<file path="config.mk">
export PLATFORM = ihp-sg13g2
export DESIGN_NAME = ghost_mode_controller
export DESIGN_NICKNAME = d
export VERILOG_FILES = /design/src/rtl/ghost_mode_controller.sv
export SDC_FILE = /design/constraint.sdc
export NUM_CORES = 1
export LEC_CHECK = 0
export BUFFER_PORTS_ARGS = -buffer_cell sg13g2_buf_2
export CAP_MARGIN = 20
export CELL_PAD_IN_SITES_DETAIL_PLACEMENT = 0
export CELL_PAD_IN_SITES_GLOBAL_PLACEMENT = 1
export CORE_UTILIZATION = 46
export DETAILED_ROUTE_END_ITERATION = 16
export PLACE_DENSITY = 0.93
export SLEW_MARGIN = 15
export SYNTH_ARGS = -nofsm -noshare
export SYNTH_HDL_FRONTEND = slang
export SYNTH_SLANG_ARGS = --single-unit
</file>
<file path="constraint.sdc">
create_clock -name clk -period 5.3 [get_ports clk]
set_clock_uncertainty 0.05 [all_clocks]
set_input_delay 0 -clock clk [delete_from_list [all_inputs] [get_ports clk]]
set_output_delay 0 -clock clk [all_outputs]
set_load 0.05 [all_outputs]
</file>
<file path="src/rtl/ghost_mode_controller.sv">
// ghost_mode_controller: per-tick mode timing and serialised direction choice for NUM_GHOSTS ghosts
module ghost_mode_controller #(
    parameter int NUM_GHOSTS    = 4,
    parameter int X_W           = 11,
    parameter int Y_W           = 10,
    parameter int X_MAX         = 639,
    parameter int Y_MAX         = 479,
    parameter int SCATTER_TICKS = 420,
    parameter int CHASE_TICKS   = 1200,
    parameter int FRIGHT_TICKS  = 360
) (
    input  logic                      clk,
    input  logic                      reset,
    input  logic                      tick,
    input  logic                      power_pellet,
    input  logic [X_W-1:0]            pacman_pos_x,
    input  logic [Y_W-1:0]            pacman_pos_y,
    input  logic [NUM_GHOSTS*X_W-1:0] ghost_pos_x,
    input  logic [NUM_GHOSTS*Y_W-1:0] ghost_pos_y,
    input  logic [NUM_GHOSTS*4-1:0]   valid_moves,
    output logic [NUM_GHOSTS*4-1:0]   move_direction,
    output logic [1:0]                mode,
    output logic                      round_done,
    output logic                      busy,
    output logic                      tick_overrun
);
    localparam int IDX_W = NUM_GHOSTS > 1 ? $clog2(NUM_GHOSTS) : 1;
    localparam int T_M1  = SCATTER_TICKS > CHASE_TICKS ? SCATTER_TICKS : CHASE_TICKS;
    localparam int T_MAX = T_M1 > FRIGHT_TICKS ? T_M1 : FRIGHT_TICKS;
    localparam int T_W   = $clog2(T_MAX + 1);
    localparam int D_W   = X_W > Y_W ? X_W : Y_W;
    localparam logic [3:0] RIGHT = 4'b0001, UP = 4'b0010, DOWN = 4'b0100, LEFT = 4'b1000;

    typedef enum logic [1:0] {IDLE, EVAL, DONE} state_t;
    typedef enum logic [1:0] {SCATTER = 2'b00, CHASE = 2'b01, FRIGHT = 2'b10} mode_t;

    function automatic logic [3:0] rev(input logic [3:0] d);
        return {d[0], d[1], d[2], d[3]};
    endfunction

    state_t                    state_q, state_d;
    mode_t                     mode_q, mode_d, saved_mode_q, saved_mode_d;
    logic [IDX_W-1:0]          idx_q, idx_d;
    logic [T_W-1:0]            timer_q, timer_d, saved_timer_q, saved_timer_d;
    logic                      pellet_q, pellet_d, rev_round_q, rev_round_d, overrun_q, overrun_d;
    logic [X_W-1:0]            px_q, px_d;
    logic [Y_W-1:0]            py_q, py_d;
    logic [NUM_GHOSTS*X_W-1:0] gx_q, gx_d;
    logic [NUM_GHOSTS*Y_W-1:0] gy_q, gy_d;
    logic [NUM_GHOSTS*4-1:0]   vm_q, vm_d, prev_q, prev_d, shadow_q, shadow_d, dir_q, dir_d;

    logic [X_W-1:0] gx, tx, dx;
    logic [Y_W-1:0] gy, ty, dy;
    logic [1:0]     corner;
    logic [3:0]     vm, prev, rp, cand, tow, pref, pref_x, pref_y, prio, dir;

    // Shared per-ghost datapath, fed by the ghost selected by idx_q
    always_comb begin
        gx     = gx_q[int'(idx_q)*X_W +: X_W];
        gy     = gy_q[int'(idx_q)*Y_W +: Y_W];
        vm     = vm_q[int'(idx_q)*4 +: 4];
        prev   = prev_q[int'(idx_q)*4 +: 4];
        corner = 2'(idx_q);
        tx     = mode_q == SCATTER ? (corner[0] ? X_W'(X_MAX) : '0) : px_q;
        ty     = mode_q == SCATTER ? (corner[1] ? Y_W'(Y_MAX) : '0) : py_q;
        dx     = tx > gx ? tx - gx : gx - tx;
        dy     = ty > gy ? ty - gy : gy - ty;
        tow    = (tx > gx ? RIGHT : tx < gx ? LEFT : 4'b0000) | (ty > gy ? DOWN : ty < gy ? UP : 4'b0000);
        rp     = rev(prev);
        cand   = vm & ~rp;
        pref   = cand & (mode_q == FRIGHT ? rev(tow) : tow);
        pref_x = pref & (RIGHT | LEFT);
        pref_y = pref & (UP | DOWN);
        prio   = cand[1] ? UP : cand[2] ? DOWN : cand[0] ? RIGHT : cand[3] ? LEFT : 4'b0000;
        dir    = rev_round_q && |(rp & vm) ? rp :
                 cand == 4'b0000 ? rp & vm :
                 |pref_x && |pref_y ? (D_W'(dx) > D_W'(dy) ? pref_x : pref_y) :
                 |pref ? pref : prio;
    end

    always_comb begin
        state_d       = state_q;
        mode_d        = mode_q;
        saved_mode_d  = saved_mode_q;
        idx_d         = idx_q;
        timer_d       = timer_q;
        saved_timer_d = saved_timer_q;
        pellet_d      = pellet_q | power_pellet;
        rev_round_d   = rev_round_q;
        overrun_d     = overrun_q | (tick && state_q != IDLE);
        px_d          = px_q;
        py_d          = py_q;
        gx_d          = gx_q;
        gy_d          = gy_q;
        vm_d          = vm_q;
        prev_d        = prev_q;
        shadow_d      = shadow_q;
        dir_d         = dir_q;
        if (state_q == IDLE && tick) begin
            px_d     = pacman_pos_x;
            py_d     = pacman_pos_y;
            gx_d     = ghost_pos_x;
            gy_d     = ghost_pos_y;
            vm_d     = valid_moves;
            state_d  = EVAL;
            idx_d    = '0;
            pellet_d = power_pellet;
            if (pellet_q) begin
                if (mode_q != FRIGHT) begin
                    saved_mode_d  = mode_q;
                    saved_timer_d = timer_q;
                    mode_d        = FRIGHT;
                    rev_round_d   = 1'b1;
                end
                timer_d = T_W'(FRIGHT_TICKS);
            end else if (timer_q == T_W'(1)) begin
                mode_d  = mode_q == SCATTER ? CHASE : mode_q == CHASE ? SCATTER : saved_mode_q;
                timer_d = mode_q == SCATTER ? T_W'(CHASE_TICKS) :
                          mode_q == CHASE ? T_W'(SCATTER_TICKS) : saved_timer_q;
            end else begin
                timer_d = timer_q - 1'b1;
            end
        end
        if (state_q == EVAL) begin
            shadow_d[int'(idx_q)*4 +: 4] = dir;
            idx_d = idx_q + 1'b1;
            if (idx_q == IDX_W'(NUM_GHOSTS - 1)) begin
                state_d = DONE;
                dir_d   = shadow_d;
                prev_d  = shadow_d;
            end
        end
        if (state_q == DONE) begin
            state_d     = IDLE;
            rev_round_d = 1'b0;
        end
    end

    always_ff @(posedge clk) begin
        if (reset) begin
            state_q       <= IDLE;
            mode_q        <= SCATTER;
            saved_mode_q  <= SCATTER;
            idx_q         <= '0;
            timer_q       <= T_W'(SCATTER_TICKS);
            saved_timer_q <= '0;
            pellet_q      <= 1'b0;
            rev_round_q   <= 1'b0;
            overrun_q     <= 1'b0;
            px_q          <= '0;
            py_q          <= '0;
            gx_q          <= '0;
            gy_q          <= '0;
            vm_q          <= '0;
            prev_q        <= '0;
            shadow_q      <= '0;
            dir_q         <= '0;
        end else begin
            state_q       <= state_d;
            mode_q        <= mode_d;
            saved_mode_q  <= saved_mode_d;
            idx_q         <= idx_d;
            timer_q       <= timer_d;
            saved_timer_q <= saved_timer_d;
            pellet_q      <= pellet_d;
            rev_round_q   <= rev_round_d;
            overrun_q     <= overrun_d;
            px_q          <= px_d;
            py_q          <= py_d;
            gx_q          <= gx_d;
            gy_q          <= gy_d;
            vm_q          <= vm_d;
            prev_q        <= prev_d;
            shadow_q      <= shadow_d;
            dir_q         <= dir_d;
        end
    end

    assign move_direction = dir_q;
    assign mode           = mode_q;
    assign round_done     = state_q == DONE;
    assign busy           = state_q != IDLE;
    assign tick_overrun   = overrun_q;
endmodule

</file>
<file path="ihp-sg13g2_excerpts/config.mk">
# Excerpt of ihp-sg13g2/config.mk
# A value set with ?= is a default, which the design's own settings replace.
export DONT_USE_CELLS += \
sg13g2_lgcp_1 \
sg13g2_sighold \
sg13g2_slgcp_1 \
sg13g2_dfrbp_2
export CORE_MARGIN ?= 17.5
export PLACE_DENSITY ?= 0.65
export MIN_ROUTING_LAYER    ?= Metal2
export MAX_ROUTING_LAYER    ?= Metal5
</file>
<file path="ihp-sg13g2_excerpts/tech.lef">
# Excerpt of ihp-sg13g2/lef/sg13g2_tech.lef
LAYER Metal2
  TYPE ROUTING ;
  DIRECTION VERTICAL ;
  PITCH 0.48 ;
  WIDTH 0.20 ;
END Metal2
LAYER Metal3
  TYPE ROUTING ;
  DIRECTION HORIZONTAL ;
  PITCH 0.42 ;
  WIDTH 0.20 ;
END Metal3
LAYER Metal4
  TYPE ROUTING ;
  DIRECTION VERTICAL ;
  PITCH 0.48 ;
  WIDTH 0.20 ;
END Metal4
LAYER Metal5
  TYPE ROUTING ;
  DIRECTION HORIZONTAL ;
  PITCH 0.42 ;
  WIDTH 0.20 ;
END Metal5
# Excerpt of ihp-sg13g2/lef/sg13g2_stdcell.lef
SITE CoreSite
  CLASS CORE ;
  SIZE 0.48 BY 3.78 ;
END CoreSite
</file>
<file path="ihp-sg13g2_excerpts/setRC.tcl">
# Excerpt of ihp-sg13g2/setRC.tcl
# kohm/um and pF/um, for estimates until the routed wires are extracted.
set_layer_rc -layer Metal2 -resistance 2.53519E-03 -capacitance 1.69121E-04
set_layer_rc -layer Metal3 -resistance 1.54329E-03 -capacitance 1.82832E-04
set_layer_rc -layer Metal4 -resistance 6.31424E-04 -capacitance 1.66454E-04
set_layer_rc -layer Metal5 -resistance 6.84051E-04 -capacitance 8.57431E-05
set_wire_rc -signal -resistance 2.07259E-03 -capacitance 1.73072E-04
set_wire_rc -clock -resistance 2.48603E-03 -capacitance 1.44812E-04
</file>
<file path="ihp-sg13g2_excerpts/cells.lib">
/* Excerpt of the cell library that the flow read, with its values unchanged. It holds, for a
   selection of cell families, the type with the most instances after synthesis (run 1). Some cells
   of the worst setup path after layout (run 1) are included. Some of that path's arcs have their
   delay table, in full. Of an arc's conditions, only those that set its delay on the path are kept.
   Further tables are examples, with their first few index points only. Other cells, attributes and
   tables are omitted. */
/* ihp-sg13g2/lib/sg13g2_stdcell_typ_1p20V_25C.lib */
library (sg13g2_stdcell_typ_1p20V_25C) {
  delay_model : table_lookup;
  capacitive_load_unit (1,pf);
  leakage_power_unit : "1pW";
  time_unit : "1ns";
  voltage_unit : "1V";
  input_threshold_pct_fall : 50;
  input_threshold_pct_rise : 50;
  nom_temperature : 25;
  nom_voltage : 1.2;
  output_threshold_pct_fall : 50;
  output_threshold_pct_rise : 50;
  slew_lower_threshold_pct_fall : 20;
  slew_lower_threshold_pct_rise : 20;
  slew_upper_threshold_pct_fall : 80;
  slew_upper_threshold_pct_rise : 80;
  operating_conditions (sg13g2_stdcell_typ_1p20V_25C) {
    process : 1;
    temperature : 25;
    voltage : 1.2;
  }
  power_lut_template (POWER_7x7ds1) {
    variable_1 : input_transition_time;
    variable_2 : total_output_net_capacitance;
  }
  lu_table_template (TIMING_DELAY_7x7ds1) {
    variable_1 : input_net_transition;
    variable_2 : total_output_net_capacitance;
  }
  power_lut_template (passive_POWER_7x1ds1) {
    variable_1 : input_transition_time;
  }
  cell (sg13g2_a21o_1) {
    area : 12.7008;
    pin (X) {
      direction : "output";
      function : "((A1*A2)+B1)";
      max_capacitance : 0.3;
      timing () {
        related_pin : "B1";
        timing_sense : positive_unate;
        timing_type : combinational;
        when : "(A1 * !A2)";
        cell_fall (TIMING_DELAY_7x7ds1) {
          index_1 ("0.0186, 0.0966, 0.174, 0.3294, 0.6408, 1.263, 2.5074");
          index_2 ("0.001, 0.0234, 0.039, 0.0648, 0.108, 0.18, 0.3");
          values ( \
            "0.0901402, 0.154753, 0.190701, 0.248833, 0.345181, 0.505336, 0.771759", \
            "0.12255, 0.187535, 0.223801, 0.282021, 0.378277, 0.538487, 0.805015", \
            "0.146158, 0.212662, 0.249121, 0.307515, 0.404032, 0.564307, 0.83072", \
            "0.180788, 0.24963, 0.286374, 0.344934, 0.441959, 0.602351, 0.869126", \
            "0.228856, 0.303456, 0.340949, 0.39918, 0.496167, 0.656833, 0.923722", \
            "0.291131, 0.376099, 0.414691, 0.472539, 0.569275, 0.729958, 0.997325", \
            "0.370661, 0.475097, 0.517637, 0.578478, 0.676273, 0.835808, 1.10286" \
          );
        }
      }
    }
    pin (A1) {
      direction : "input";
      capacitance : 0.00271758;
      rise_capacitance : 0.00270998;
      fall_capacitance : 0.00272519;
    }
    pin (A2) {
      direction : "input";
      capacitance : 0.00280734;
      rise_capacitance : 0.00285139;
      fall_capacitance : 0.00276328;
    }
    pin (B1) {
      direction : "input";
      capacitance : 0.00263163;
      rise_capacitance : 0.00269596;
      fall_capacitance : 0.00256731;
    }
  }
  cell (sg13g2_a21oi_1) {
    area : 9.072;
    cell_leakage_power : 114.477;
    pin (Y) {
      direction : "output";
      function : "!((A1*A2)+B1)";
      max_capacitance : 0.3;
    }
    pin (A1) {
      direction : "input";
      capacitance : 0.00301392;
      rise_capacitance : 0.00298592;
      fall_capacitance : 0.00304192;
    }
    pin (A2) {
      direction : "input";
      capacitance : 0.00304949;
      rise_capacitance : 0.00309582;
      fall_capacitance : 0.00300316;
    }
    pin (B1) {
      direction : "input";
      capacitance : 0.00287829;
      rise_capacitance : 0.0029488;
      fall_capacitance : 0.00280779;
    }
  }
  cell (sg13g2_dfrbpq_1) {
    area : 48.9888;
    cell_leakage_power : 510.516;
    pin (Q) {
      direction : "output";
      function : "IQ";
      max_capacitance : 0.3;
    }
    pin (CLK) {
      direction : "input";
      capacitance : 0.00276968;
      rise_capacitance : 0.00296935;
      fall_capacitance : 0.00253673;
      internal_power () {
        rise_power (passive_POWER_7x1ds1) {
          index_1 ("0.0186, 0.0966, 0.174");
          values ( \
            "0.0110468, 0.0106605, 0.0106869" \
          );
        }
      }
    }
    pin (D) {
      direction : "input";
      capacitance : 0.00141962;
      rise_capacitance : 0.00140953;
      fall_capacitance : 0.00142972;
    }
    pin (RESET_B) {
      direction : "input";
      capacitance : 0.00508666;
      rise_capacitance : 0.00509659;
      fall_capacitance : 0.00507838;
    }
    ff (IQ,IQN) {
      clear : "RESET_B'";
      clocked_on : "CLK";
      next_state : "D";
    }
  }
  cell (sg13g2_nand2_1) {
    area : 7.2576;
    cell_leakage_power : 81.2456;
    pin (Y) {
      direction : "output";
      function : "!(A*B)";
      max_capacitance : 0.3;
      internal_power () {
        related_pin : "B";
        rise_power (POWER_7x7ds1) {
          index_1 ("0.0186, 0.0966");
          index_2 ("0.001, 0.0234");
          values ( \
            "0.00191815, 0.00206323", \
            "0.00176814, 0.00192937" \
          );
        }
      }
    }
    pin (A) {
      direction : "input";
      capacitance : 0.00288593;
      rise_capacitance : 0.00292764;
      fall_capacitance : 0.00284422;
    }
    pin (B) {
      direction : "input";
      capacitance : 0.00297812;
      rise_capacitance : 0.00309603;
      fall_capacitance : 0.0028602;
    }
  }
  cell (sg13g2_o21ai_1) {
    area : 9.072;
    pin (Y) {
      direction : "output";
      function : "!((A1+A2)*B1)";
      max_capacitance : 0.3;
      timing () {
        related_pin : "A1";
        timing_sense : negative_unate;
        timing_type : combinational;
        cell_rise (TIMING_DELAY_7x7ds1) {
          index_1 ("0.0186, 0.0966, 0.174, 0.3294, 0.6408, 1.263, 2.5074");
          index_2 ("0.001, 0.0234, 0.039, 0.0648, 0.108, 0.18, 0.3");
          values ( \
            "0.0668415, 0.223627, 0.330984, 0.508018, 0.804765, 1.29807, 2.12143", \
            "0.0953483, 0.256032, 0.363672, 0.540956, 0.837477, 1.33134, 2.15476", \
            "0.113884, 0.283765, 0.391799, 0.569293, 0.86581, 1.36012, 2.18272", \
            "0.14018, 0.334521, 0.447091, 0.626565, 0.923634, 1.41808, 2.24234", \
            "0.177062, 0.419033, 0.545726, 0.737104, 1.04045, 1.5361, 2.35958", \
            "0.230108, 0.545586, 0.69841, 0.92049, 1.25197, 1.76604, 2.59242", \
            "0.311662, 0.729801, 0.929623, 1.20332, 1.59581, 2.17108, 3.04503" \
          );
        }
      }
    }
    pin (A1) {
      direction : "input";
      capacitance : 0.00337155;
      rise_capacitance : 0.00346418;
      fall_capacitance : 0.00327892;
    }
    pin (A2) {
      direction : "input";
      capacitance : 0.0033406;
      rise_capacitance : 0.00352754;
      fall_capacitance : 0.00315366;
    }
    pin (B1) {
      direction : "input";
      capacitance : 0.00320963;
      rise_capacitance : 0.00329962;
      fall_capacitance : 0.00311964;
    }
  }
  cell (sg13g2_xnor2_1) {
    area : 14.5152;
    pin (Y) {
      direction : "output";
      function : "!(A^B)";
      max_capacitance : 0.3;
      timing () {
        related_pin : "A";
        timing_sense : positive_unate;
        timing_type : combinational;
        when : "B";
        cell_fall (TIMING_DELAY_7x7ds1) {
          index_1 ("0.0186, 0.0966, 0.174, 0.3294, 0.6408, 1.263, 2.5074");
          index_2 ("0.001, 0.0234, 0.039, 0.0648, 0.108, 0.18, 0.3");
          values ( \
            "0.071193, 0.16795, 0.232227, 0.338121, 0.51493, 0.809684, 1.30039", \
            "0.106734, 0.203694, 0.26812, 0.374088, 0.551458, 0.84564, 1.33683", \
            "0.130174, 0.227612, 0.291968, 0.397946, 0.575111, 0.869976, 1.36067", \
            "0.163839, 0.262362, 0.326809, 0.43271, 0.609731, 0.904456, 1.39557", \
            "0.210486, 0.31224, 0.376005, 0.482153, 0.658833, 0.953468, 1.44452", \
            "0.269102, 0.378545, 0.442499, 0.54727, 0.723865, 1.01858, 1.50942", \
            "0.341313, 0.465667, 0.529794, 0.635591, 0.811128, 1.10565, 1.59615" \
          );
        }
      }
    }
    pin (A) {
      direction : "input";
      capacitance : 0.00562179;
      rise_capacitance : 0.00565498;
      fall_capacitance : 0.0055886;
    }
    pin (B) {
      direction : "input";
      capacitance : 0.00508831;
      rise_capacitance : 0.00510961;
      fall_capacitance : 0.00506701;
    }
  }
}
</file>
# --- The excerpt's cells in the synthesized netlist (run 1) ---
synth_cells_by_type:
  columns: ["cell_type", "n", "area_um2"]
  rows:
  - ["nand2_1", 360, 2612.7]
  - ["a21oi_1", 220, 1995.8]
  - ["dfrbpq_1", 182, 8916.0]
  - ["o21ai_1", 90, 816.5]
  - ["xnor2_1", 35, 508.0]
  - ["a21o_1", 34, 431.8]
  - ["other types (35)", 677, 7624.8]
  - ["total", 1598, 22905.7]

# --- Slew, load and delay along the final worst setup path (run 1) ---
# Extracted parasitics: loads include the wires, and delays are computed at the effective capacitance, not at the whole load.
layout_launch:
  path_type: "reg-to-reg"
  launch_clock_arrival_ns: 0.3677
layout_path_arcs:
  columns: ["cell_type", "pins", "edges", "wire_delay_in_ns", "input_slew_ns", "fanout", "output_load_pF", "cell_delay_ns"]
  rows:
  - ["dfrbpq_1", "CLK->Q", "rise->rise", 0.0000, 0.0282, 7, 0.0327, 0.2519]
  - ["buf_1", "A->X", "rise->rise", 0.0002, 0.1378, 7, 0.0420, 0.2124]
  - ["buf_1", "A->X", "rise->rise", 0.0008, 0.1766, 8, 0.0900, 0.3550]
  - ["buf_1", "A->X", "rise->rise", 0.0014, 0.3693, 8, 0.0602, 0.3107]
  - ["mux4_1", "S0->X", "rise->fall", 0.0002, 0.2499, 7, 0.0308, 0.3771]
  - ["and4_1", "D->X", "fall->fall", 0.0003, 0.1216, 1, 0.0031, 0.1303]
  - ["a21o_1", "B1->X", "fall->fall", 0.0000, 0.0282, 2, 0.0074, 0.1127]
  - ["a21o_1", "B1->X", "fall->fall", 0.0000, 0.0392, 2, 0.0115, 0.1291]
  - ["and4_1", "A->X", "fall->fall", 0.0001, 0.0515, 3, 0.0166, 0.1185]
  - ["or3_1", "A->X", "fall->fall", 0.0002, 0.0636, 1, 0.0082, 0.1726]
  - ["a21oi_2", "B1->Y", "fall->rise", 0.0001, 0.0482, 8, 0.0442, 0.1822]
  - ["buf_1", "A->X", "rise->rise", 0.0006, 0.2037, 8, 0.0451, 0.2370]
  - ["mux2_1", "S->X", "rise->fall", 0.0006, 0.1890, 2, 0.0142, 0.2349]
  - ["xnor2_1", "A->Y", "fall->fall", 0.0002, 0.0689, 1, 0.0065, 0.1180]
  - ["a221oi_1", "A2->Y", "fall->rise", 0.0001, 0.0609, 1, 0.0067, 0.1863]
  - ["nor4_2", "B->Y", "rise->fall", 0.0001, 0.1530, 2, 0.0112, 0.0926]
  - ["or4_1", "A->X", "fall->fall", 0.0001, 0.0588, 3, 0.0142, 0.2510]
  - ["and2_1", "A->X", "fall->fall", 0.0001, 0.0784, 4, 0.0219, 0.1351]
  - ["o21ai_1", "A1->Y", "fall->rise", 0.0004, 0.0772, 1, 0.0041, 0.1106]
layout_capture:
  arrival_time_ns: 4.0912
  t_required_ns: 5.5087
  slack_ns: 1.4174

==> out/metrics.cfg, run 1 <==
[status]
run_status=finished, violations left
failed_checks=fanout limit

[synth]
synth_xor_area_share_pct=2.72
synth_comb_area_leader=simple AND/OR/NAND/NOR gates
synthSimpleGateAreaFrac_pct=25.8
synth_cell_types=41
synthMuxAreaShare_pct=7.84
yosysWarnings=1
ys_ff_latch=182
synth.avg_cell_area_um2=14.3
synth-compound-area-share_pct=18.1
yosysSeqAreaShare_pct=38.9
synthCells=1598
synthesis.area_um2=22900

[drt]
drt_iter0_drc=1037
drcViolationCount=0
route.vias.total=13100
viasPerCell=6.18
wl_metal4_mm=3.26
wl_per_cell_um=26.8
dr.pass1.iters=5
wl_metal2_mm=29.5
drtAntennaViolNets=0
wl_mm=56.8
wl_metal3_mm=24.0

[grt]
antenna_found_initial=1
overflow=0
grt_pass1_vias=13100
grt_max_degree=17
grt_pass1_wl_mm=87.6
grt.total_usage_pct=11.1

[clock_network]
numCtsBuffers=49
cts-hold-fix-buffers=128
clockBufferDepth=3
clkLatencyLatePin_ns=0.39
cts_resized=0
numClockSinks=182
cts-root-buf=buf_8
cts_max_level=5
clkTransAtPathRegs_ns=0.03
cts_setup_buffers=0
cts_tree=built

[critical_path]
critPathKind=reg2reg
critPathRequiredTime_ns=5.51
end_kind=flop
cp-start-kind=flop
cp_max_fo=8
crit-reg2reg-launch=corner[0]$_SDFFE_PP0P_
r2r_slack_ns=1.42
r2r_end=move_direction[13]$_SDFFE_PP0P_
ff2ff_path_depth=18
cp.arrival_ns=4.09

[layout]
utilization_pct=59.2
layout.nets=2235
num_antenna_cells=0
final_area_um2=28900
area_growth_pct=26.2
multi_input_area_um2=12500
drive_gt1_share_pct=9.96
fillers=2609
seq_area_um2=8920
finalNonFillerCells=2118

[power_and_ir_drop]
p_per_area_nw_per_um2=144
finalPower_mw=4.16
peakVddDrop_mv=4.11
leakage_nw=1420

[die]
dieArea_um2=66600
start_util_pct=46.9
die_x_um=258
rows=58
n_tap_cell=0
placeableCoreArea_um2=48800
ios=146
die_height_um=258

[timing]
grt_setup_unrepaired=no
setup_viol=0
drv_slew=0
relSlewSlack_pct=81.7
fin_tns_setup_ns=0
hold_slack_ns=0.119
drv_fanout=1
fin_crit_ns=3.88
tightest_slew_ns=0.458
clock.fmax_ghz=0.258
hold_viol=0
fin_crit_sh_pct=73.3
worst_slack_ns=1.42

[place]
post_dp_cell_area_um2=25300
place_ws_ns=1.47
hpwl_mm=42.0
portBuffers=145
placed_cells=1931
gp_congestion=0.534

[hold_path]
holdPathEnd=gy_q[34]$_SDFFE_PP0P_
whs_path_depth=4
min_from=ghost_pos_y[34]
hold_class=in2reg

[job]
cap_violations=0

## logic make-up (layout without fill, tap and decap cells)
| family | after synthesis | count (layout) |
|---|---|---|
| and+or+nand+nor | 716 | 716 |
| xor gates and xnor gates | 43 | 43 |
| DFF | 182 | 182 |
| AOI/OAI and AO/OA | 413 | 413 |
| muxes | 67 | 67 |
| other | 1 | 182 |
| buffers and inverters | 176 | 515 |
## placed cells by master (no fill, tap or decap), types with 29 or more instances in the layout
| cell | count |
|---|---|
| a21o_1 | 34 |
| a21oi_1 | 220 |
| a221oi_1 | 38 |
| a22oi_1 | 29 |
| buf_1 | 136 |
| buf_2 | 145 |
| buf_8 | 33 |
| dfrbpq_1 | 182 |
| dlygate4sd3_1 | 128 |
| inv_1 | 56 |
| mux2_1 | 37 |
| mux4_1 | 29 |
| nand2_1 | 360 |
| nand2b_1 | 43 |
| nand3_1 | 32 |
| nor2_1 | 108 |
| nor3_1 | 34 |
| o21ai_1 | 90 |
| tiehi | 182 |
| xnor2_1 | 35 |
## synthesized netlist by cell type, drive strengths merged
cell / count / area [um2]
a21o: 34 / 432
a21oi: 222 / 2020
a221oi: 38 / 552
a22oi: 29 / 315
and2: 25 / 227
and3: 11 / 140
and4: 3 / 43.5
buf: 129 / 1260
dfrbpq: 182 / 8920
inv: 47 / 258
mux2: 38 / 691
mux4: 29 / 1100
nand2: 362 / 2630
nand2b: 45 / 419
nand3: 32 / 290
nand3b: 8 / 102
nand4: 11 / 120
nor2: 110 / 806
nor2b: 25 / 227
nor3: 37 / 357
nor4: 16 / 207
o21ai: 90 / 816
or2: 19 / 172
or3: 9 / 114
or4: 3 / 43.5
tiehi: 1 / 7.26
xnor2: 35 / 508
xor2: 8 / 116
## final cells by class
cell class	count	share of cell area, %
Multi-Input combinational cell	1239	43.1
Sequential cell	182	30.8
Timing Repair Buffer	409	15.2
Clock buffer	49	5.20
Tie cell	182	4.57
Inverter	47	0.891
Clock inverter	10	0.188
## routing by layer
layer / global-route usage [%] / vias to the layer above / share of wire [%]
Metal3: 16.9 / 476 / 42
Metal1: - / 6526 / -
Metal2: 28.3 / 6065 / 52
Metal4: 0.473 / 13 / 5.7
Metal5: 0.0262 / - / 0.19
## worst max-delay path, cell delays in order (launching register included)
cell	delay [ns]
dfrbpq_1	0.25
buf_1	0.21
buf_1	0.35
buf_1	0.31
mux4_1	0.38
and4_1	0.13
a21o_1	0.11
a21o_1	0.13
and4_1	0.12
or3_1	0.17
a21oi_2	0.18
buf_1	0.24
mux2_1	0.23
xnor2_1	0.12
a221oi_1	0.19
nor4_2	0.09
or4_1	0.25
and2_1	0.14
o21ai_1	0.11
## report_power, final
| group | total, mW | internal (mW) | switching (mW) |
|---|---|---|---|
| Combinational | 0.802 | 0.359 | 0.443 |
| Sequential | 1.97 | 1.94 | 0.0374 |
| Clock | 1.38 | 0.903 | 0.478 |
## sequential cells by signal (all words and copies together) (netlist names)
register and cells:
mode 2, tick_overrun 1, move_direction 16, gx_q 44, px_q 11, pellet_q 1, py_q 10, state_q 2
saved_timer_q 11, rev_round_q 1, vm_q 16, timer_q 11, shadow_q 12, gy_q 40, corner 2, saved_mode_q 2
## worst max-delay path by stage
stage                           start                               to  slack (ns)  cells past startpoint
6_report       corner[0]$_SDFFE_PP0P_  move_direction[13]$_SDFFE_PP0P_        1.42                     18
5_1_grt        corner[0]$_SDFFE_PP0P_        shadow_q[10]$_SDFFE_PP0P_        1.24                     18
4_1_cts        corner[0]$_SDFFE_PP0P_  move_direction[13]$_SDFFE_PP0P_        1.46                     18
3_5_place_dp   corner[0]$_SDFFE_PP0P_  move_direction[13]$_SDFFE_PP0P_        1.47                     18
3_3_place_gp   corner[0]$_SDFFE_PP0P_         shadow_q[1]$_SDFFE_PP0P_        1.59                     18
2_1_floorplan  corner[0]$_SDFFE_PP0P_         shadow_q[1]$_SDFFE_PP0P_        2.62                     19
Power figures use the tool's default switching activity.
==> run 2: changes to the inputs <==
--- a/config.mk
+++ b/config.mk
@@ -5,13 +5,14 @@
 export SDC_FILE = /design/constraint.sdc
 export NUM_CORES = 1
 export LEC_CHECK = 0
+export ABC_AREA = 1
 export BUFFER_PORTS_ARGS = -buffer_cell sg13g2_buf_2
 export CAP_MARGIN = 20
 export CELL_PAD_IN_SITES_DETAIL_PLACEMENT = 0
 export CELL_PAD_IN_SITES_GLOBAL_PLACEMENT = 1
-export CORE_UTILIZATION = 46
+export CORE_UTILIZATION = 41
 export DETAILED_ROUTE_END_ITERATION = 16
-export PLACE_DENSITY = 0.93
+export PLACE_DENSITY = 0.9
 export SLEW_MARGIN = 15
 export SYNTH_ARGS = -nofsm -noshare
 export SYNTH_HDL_FRONTEND = slang
==> constraint.sdc (replaced) <==
create_clock -name clk -period 3.2 [get_ports clk]
set_clock_uncertainty 0.05 [all_clocks]
set_input_delay 0 -clock clk [delete_from_list [all_inputs] [get_ports clk]]
set_output_delay 0 -clock clk [all_outputs]
set_load 0.05 [all_outputs]
==> out/metrics.cfg, run 2 <==
[layout]
layout.nets=2167  ; was 2235
regMostFlops=gx_q  ; unchanged
fillers=2603  ; was 2609
most-common-layout-cells=inv_1, a21oi_1, o21ai_1, tiehi, dfrbpq_1  ; was nand2_1, a21oi_1, dfrbpq_1, tiehi, buf_2
drive_gt1_share_pct=17.6  ; was 9.96%
area_growth_pct=35.0  ; was 26.2%
seq_area_um2=8920  ; about the same
num_antenna_cells=0  ; unchanged
final_area_um2=26900  ; was 28900 um2
final_common_cell=inv_1  ; was nand2_1
largest_reg_flops=44  ; unchanged
utilization_pct=56.7  ; was 59.2%
top_regs=gx_q (44), gy_q (40)  ; unchanged
multi_input_area_um2=8860  ; was 12500 um2

[place]
hpwl_mm=36.9  ; was 42.0 mm
portBuffers=145  ; unchanged
gp_congestion=0.516  ; was 0.534
post_dp_cell_area_um2=22600  ; was 25300 um2

[synth]
ys_ff_latch=182  ; unchanged
synthFlopType=dfrbpq_1  ; unchanged
synthMuxAreaShare_pct=0  ; was 7.84%
synthesis.area_um2=19900  ; was 22900 um2
synth-compound-area-share_pct=23.3  ; was 18.1%
yosysMostFrequentCell=inv_1  ; was nand2_1
synthSimpleGateAreaFrac_pct=19.0  ; was 25.8%
synth.largest_area_cell=dfrbpq_1  ; unchanged
synth_xor_area_share_pct=1.39  ; was 2.72%
yosysSeqAreaShare_pct=44.8  ; was 38.9%
yosysWarnings=1  ; unchanged
synth_comb_area_leader=compound AO/OA/AOI/OAI gates  ; was simple AND/OR/NAND/NOR gates
synth_top_area_share_pct=44.8  ; was 38.9%
synthCells=1451  ; was 1598
synth_common_cells=inv_1, a21oi_1, o21ai_1, dfrbpq_1, nand2_1  ; was nand2_1, a21oi_1, dfrbpq_1, nor2_1, o21ai_1
synth.avg_cell_area_um2=13.7  ; was 14.3 um2
ys_top_cells_by_area=dfrbpq_1, a21oi_1, o21ai_1  ; was dfrbpq_1, nand2_1, a21oi_1
synth_cell_types=36  ; was 41

[hold_path]
hold_class=in2reg  ; unchanged

[timing]
setup_viol=0  ; unchanged
fin_crit_ns=3.05  ; was 3.88 ns
relSlewSlack_pct=85.5  ; was 81.7%
fin_crit_sh_pct=95.4  ; was 73.3%
drv_slew=0  ; unchanged
hold_viol=0  ; unchanged
drv_fanout=1  ; unchanged
grt_setup_unrepaired=yes  ; was no
tightest_slew_ns=0.364  ; was 0.458 ns
clock.fmax_ghz=0.327  ; was 0.258 GHz

[die]
die_x_um=255  ; was 258 um
placeableCoreArea_um2=47400  ; was 48800 um2
n_tap_cell=0  ; unchanged
rows=57  ; was 58
ios=146  ; unchanged
dieArea_um2=65100  ; was 66600 um2
die_height_um=255  ; was 258 um
start_util_pct=42.0  ; was 46.9%

[critical_path]
critPathKind=reg2reg  ; unchanged
cp_max_fo=8  ; unchanged
crit_end=shadow_q[11]$_SDFFE_PP0P_  ; was move_direction[13]$_SDFFE_PP0P_
ff2ff_path_depth=31  ; was 18
r2r_end=shadow_q[11]$_SDFFE_PP0P_  ; was move_direction[13]$_SDFFE_PP0P_
crit-reg2reg-launch=corner[1]$_SDFFE_PP0P_  ; was corner[0]$_SDFFE_PP0P_
cp-start-kind=flop  ; unchanged
critPathMostFrequentCell=nand2_2  ; was buf_1
end_kind=flop  ; unchanged
cp_slowest_cell=dfrbpq_2  ; was mux4_1
critPathRequiredTime_ns=3.41  ; was 5.51 ns
cp.arrival_ns=3.26  ; was 4.09 ns
r2r_slack_ns=0.15  ; was 1.42 ns
crit_path_start=corner[1]$_SDFFE_PP0P_  ; was corner[0]$_SDFFE_PP0P_
cpPeakStageDelay_ns=0.23  ; was 0.38 ns

[clock_network]
numCtsBuffers=49  ; unchanged
cts_tree=built  ; unchanged
clkTransAtPathRegs_ns=0.03  ; about the same
clockBufferDepth=3  ; unchanged
cts_max_level=5  ; unchanged
clkLatencyLatePin_ns=0.37  ; was 0.39 ns
numClockSinks=182  ; unchanged
cts-root-buf=buf_8  ; unchanged

[job]
cap_violations=0  ; unchanged

[drt]
drcViolationCount=0  ; unchanged
viasPerCell=5.63  ; was 6.18
wl_per_cell_um=24.4  ; was 26.8 um
drt_iter0_drc=678  ; was 1037
dr.pass1.iters=5  ; unchanged
wl_metal3_mm=20.0  ; was 24.0 mm
wl_mm=50.0  ; was 56.8 mm
wl_metal4_mm=3.34  ; was 3.26 mm
wl_metal2_mm=26.7  ; was 29.5 mm
drtAntennaViolNets=0  ; unchanged
route.vias.total=11500  ; was 13.1k

[power_and_ir_drop]
peakVddDrop_mv=7.09  ; was 4.11 mV
p_per_area_nw_per_um2=259  ; was 144 nW/um2
leakage_nw=1460  ; was 1420 nW

[grt]
grt_pass1_vias=11200  ; was 13.1k
grt.total_usage_pct=9.81  ; was 11.1%
antenna_found_initial=0  ; was 1
overflow=0  ; unchanged
grt_max_degree=17  ; unchanged
grt_pass1_wl_mm=74.7  ; was 87.6 mm

[status]
run_status=finished, violations left  ; unchanged
failed_checks=fanout limit  ; unchanged

run 2: repair_timing:
action                     in CTS  in global routing
hold endpoints to repair      135                  0
setup buffers                   3                 48
hold buffers                  125                  0
gates resized for setup         3                 61
pin swaps                       2                 32
setup endpoints to repair      19                 19
run 2: power by group:
| part | internal (mW) | switching (mW) | total, mW |
|---|---|---|---|
| Combinational | 0.575 | 0.812 | 1.39 |
| Sequential | 3.26 | 0.0662 | 3.33 |
| Clock | 1.49 | 0.755 | 2.25 |
run 2: cells by family (layout without fill, tap and decap cells):
| family | after synthesis | after routing |
|---|---|---|
| XOR/XNOR | 19 | 19 |
| AO/OA/AOI/OAI | 489 | 489 |
| AND/OR/NAND/NOR | 435 | 435 |
| flip-flops | 182 | 182 |
| buffers and inverters | 325 | 743 |
| other | 1 | 182 |
run 2: final cells by class:
class                      instances  share of cell area [%]
clock inverter                    10                   0.203
multi-input combinational        943                    33.0
tie                              182                    4.92
timing repair buffer             440                    17.8
inverter                         244                    5.22
sequential                       182                    33.2
clock buffer                      49                    5.60
run 2: routing by layer:
layer	global-route usage [%]	vias to the layer above	share of wire, %
Metal1	-	5900	-
Metal2	25.5	5230	53
Metal3	14.3	413	40
Metal4	0.704	0	6.7
Metal5	0	-	0
run 2: worst max-delay path, delay by kind of cell (launching register included):
family,cells,cell delay [ns]
compound gates,6,0.64
buf+inv,4,0.40
flops,1,0.23
simple gates,20,1.47
xor+xnor,1,0.15
run 2: worst min path at each step:
stage | start | to | depth (start not counted)
2_1_floorplan | power_pellet | pellet_q$_SDFF_PP0_ | 2
3_3_place_gp | power_pellet | pellet_q$_SDFF_PP0_ | 3
3_5_place_dp | power_pellet | pellet_q$_SDFF_PP0_ | 3
4_1_cts | reset | saved_mode_q[0]$_SDFFE_PP0P_ | 3
5_1_grt | reset | saved_mode_q[0]$_SDFFE_PP0P_ | 3
6_report | reset | saved_mode_q[0]$_SDFFE_PP0P_ | 3
run 2: per-stage QoR:
stage	std cells	power, mW	TNS (ns)	hold WS [ns]	worst slack (ns)
final	2050	6.97	0	0.118	0.146
after detailed placement	1816	4.51	-0.567	0.116	-0.0550
after CTS	2003	6.86	0	0.0841	0.00627
after global placement	1816	4.50	-0.0182	0.111	-0.00899
after global routing	2050	7.23	-1.39	0.0812	-0.110
after floorplan	1632	4.21	0	0.0445	0.384
==> run 3: changes to the inputs <==
--- a/config.mk
+++ b/config.mk
@@ -10,9 +10,9 @@
 export CAP_MARGIN = 20
 export CELL_PAD_IN_SITES_DETAIL_PLACEMENT = 0
 export CELL_PAD_IN_SITES_GLOBAL_PLACEMENT = 1
-export CORE_UTILIZATION = 41
+export CORE_UTILIZATION = 46
 export DETAILED_ROUTE_END_ITERATION = 16
-export PLACE_DENSITY = 0.9
+export PLACE_DENSITY = 0.95
 export SLEW_MARGIN = 15
 export SYNTH_ARGS = -nofsm -noshare
 export SYNTH_HDL_FRONTEND = slang
==> constraint.sdc (replaced) <==
create_clock -name clk -period 3.6 [get_ports clk]
set_clock_uncertainty 0.05 [all_clocks]
set_input_delay 0 -clock clk [delete_from_list [all_inputs] [get_ports clk]]
set_output_delay 0 -clock clk [all_outputs]
set_load 0.05 [all_outputs]
==> out/metrics.cfg, run 3 (synthesis results as in run 2) <==
[status]
run_status=finished, violations left  ; unchanged
failed_checks=fanout limit  ; unchanged

[clock_network]
numClockSinks=182  ; unchanged
cts-root-buf=buf_8  ; unchanged
cts_tree=built  ; unchanged
clkTransAtPathRegs_ns=0.03  ; about the same
clkLatencyLatePin_ns=0.37  ; about the same
numCtsBuffers=49  ; unchanged
cts_max_level=5  ; unchanged
clockBufferDepth=3  ; unchanged

[grt]
grt_pass1_vias=11400  ; was 11.2k
grt.total_usage_pct=10.9  ; was 9.81%
grt_pass1_wl_mm=75.1  ; was 74.7 mm
busiest_layer=Metal2  ; unchanged
grt_max_degree=17  ; unchanged
overflow=0  ; unchanged
grt_use_metal4_pct=1.49  ; was 0.704%
use_metal3_pct=15.8  ; was 14.3%
metal2_usage_pct=27.8  ; was 25.5%
antenna_found_initial=0  ; unchanged

[layout]
largest_reg_flops=44  ; unchanged
top_regs=gx_q (44), gy_q (40)  ; unchanged
layout.nets=2111  ; was 2167
utilization_pct=61.7  ; was 56.7%
area_growth_pct=31.3  ; was 35.0%
most-common-layout-cells=inv_1, a21oi_1, o21ai_1, tiehi, dfrbpq_1  ; unchanged
fillers=2158  ; was 2603
regMostFlops=gx_q  ; unchanged
num_antenna_cells=0  ; unchanged
final_common_cell=inv_1  ; unchanged
drive_gt1_share_pct=15.1  ; was 17.6%

[timing]
clock.fmax_ghz=0.304  ; was 0.327 GHz
fin_crit_sh_pct=91.5  ; was 95.4%
hold_viol=0  ; unchanged
tightest_slew_ns=0.389  ; was 0.364 ns
hold_slack_ns=0.144  ; was 0.118 ns
drv_slew=0  ; unchanged
setup_viol=0  ; unchanged
relSlewSlack_pct=84.5  ; was 85.5%
drv_fanout=1  ; unchanged
fin_crit_ns=3.29  ; was 3.05 ns

[drt]
drt_iter0_drc=874  ; was 678
wl_metal3_mm=19.7  ; was 20.0 mm
wl_metal4_mm=4.39  ; was 3.34 mm
route.vias.total=11500  ; about the same
drcViolationCount=0  ; unchanged
dr.pass1.iters=5  ; unchanged
drtAntennaViolNets=0  ; unchanged
wl_mm=48.8  ; was 50.0 mm
viasPerCell=5.76  ; was 5.63
wl_metal2_mm=24.6  ; was 26.7 mm
wl_per_cell_um=24.5  ; was 24.4 um

[die]
dieArea_um2=59000  ; was 65100 um2
placeableCoreArea_um2=42300  ; was 47400 um2
rows=54  ; was 57
start_util_pct=47.0  ; was 42.0%
ios=146  ; unchanged
die_x_um=243  ; was 255 um
n_tap_cell=0  ; unchanged
die_height_um=243  ; was 255 um

[place]
gp_congestion=0.523  ; was 0.516
portBuffers=145  ; unchanged
hpwl_mm=36.8  ; was 36.9 mm

[hold_path]
min_from=reset  ; unchanged
whs_path_depth=3  ; unchanged
hold_class=in2reg  ; unchanged
holdPathEnd=saved_mode_q[0]$_SDFFE_PP0P_  ; unchanged

[critical_path]
critPathRequiredTime_ns=3.81  ; was 3.41 ns
r2r_end=shadow_q[8]$_SDFFE_PP0P_  ; was shadow_q[11]$_SDFFE_PP0P_
cpPeakStageDelay_ns=0.29  ; was 0.23 ns
cp_max_fo=8  ; unchanged
end_kind=flop  ; unchanged
cp-start-kind=flop  ; unchanged
critPathKind=reg2reg  ; unchanged
critPathMostFrequentCell=nand2_2  ; unchanged
crit-reg2reg-launch=corner[0]$_SDFFE_PP0P_  ; was corner[1]$_SDFFE_PP0P_
cp.arrival_ns=3.50  ; was 3.26 ns
cp_slowest_cell=dfrbpq_1  ; was dfrbpq_2
r2r_slack_ns=0.31  ; was 0.15 ns
ff2ff_path_depth=32  ; was 31

[power_and_ir_drop]
p_per_area_nw_per_um2=233  ; was 259 nW/um2
leakage_nw=1200  ; was 1460 nW
peakVddDrop_mv=4.19  ; was 7.09 mV
finalPower_mw=6.09  ; was 6.97 mW

[job]
cap_violations=0  ; unchanged

run 3: timing repair:
item	4_1_cts	5_1_grt
setup buffers	0	9
endpoints found under the setup margin	0	19
hold buffers	126	0
gates resized for setup	0	4
hold endpoints to repair	141	0
run 3: layout make-up:
type	count	area, um2	share of cell area, %
Timing Repair Buffer	384	4200	16.1
Tie cell	182	1320	5.06
Multi-Input combinational cell	943	8700	33.3
Inverter	244	1400	5.35
Clock inverter	10	54.4	0.209
Sequential cell	182	8920	34.2
Clock buffer	49	1500	5.76
run 3: metal layers:
metal | share of wire (%) | up-vias
Metal5 | 0.049 | -
Metal2 | 51 | 5179
Metal4 | 9.0 | 7
Metal1 | - | 5799
Metal3 | 40 | 509
run 3: worst max-delay path: cells and delay by family (launching register included):
kind	cells	cell delay (ns)
AOI/OAI and AO/OA	4	0.48
xor gates and xnor gates	1	0.17
buffers and inverters	3	0.47
DFF	1	0.29
and+or+nand+nor	24	1.70
run 3: worst max path at each step:
stage,to,slack (ns),from,cells after the start
after floorplan,shadow_q[11]$_SDFFE_PP0P_,0.78,mode[1]$_SDFFE_PP0P_,39
after global placement,shadow_q[7]$_SDFFE_PP0P_,0.27,corner[1]$_SDFFE_PP0P_,32
after detailed placement,shadow_q[7]$_SDFFE_PP0P_,0.19,corner[1]$_SDFFE_PP0P_,32
after CTS,shadow_q[7]$_SDFFE_PP0P_,0.15,corner[1]$_SDFFE_PP0P_,31
after global routing,shadow_q[7]$_SDFFE_PP0P_,-0.00001,corner[0]$_SDFFE_PP0P_,31
final,shadow_q[8]$_SDFFE_PP0P_,0.31,corner[0]$_SDFFE_PP0P_,32
run 3: through the flow:
stage | setup TNS, ns | setup WS (ns) | area, um2 | std cells
3_3_place_gp | 0 | 0.266 | 22400 | 1800
5_1_grt | -0.0000107 | -0.0000107 | 26100 | 1994
3_5_place_dp | 0 | 0.194 | 22400 | 1800
4_1_cts | 0 | 0.153 | 26000 | 1985
2_1_floorplan | 0 | 0.784 | 21200 | 1632
6_report | 0 | 0.306 | 26100 | 1994
run 3: power by group:
part	internal, mW	switching [mW]
clock	1.33	0.675
sequential	2.90	0.0605
combinational	0.448	0.677
total	4.68	1.41
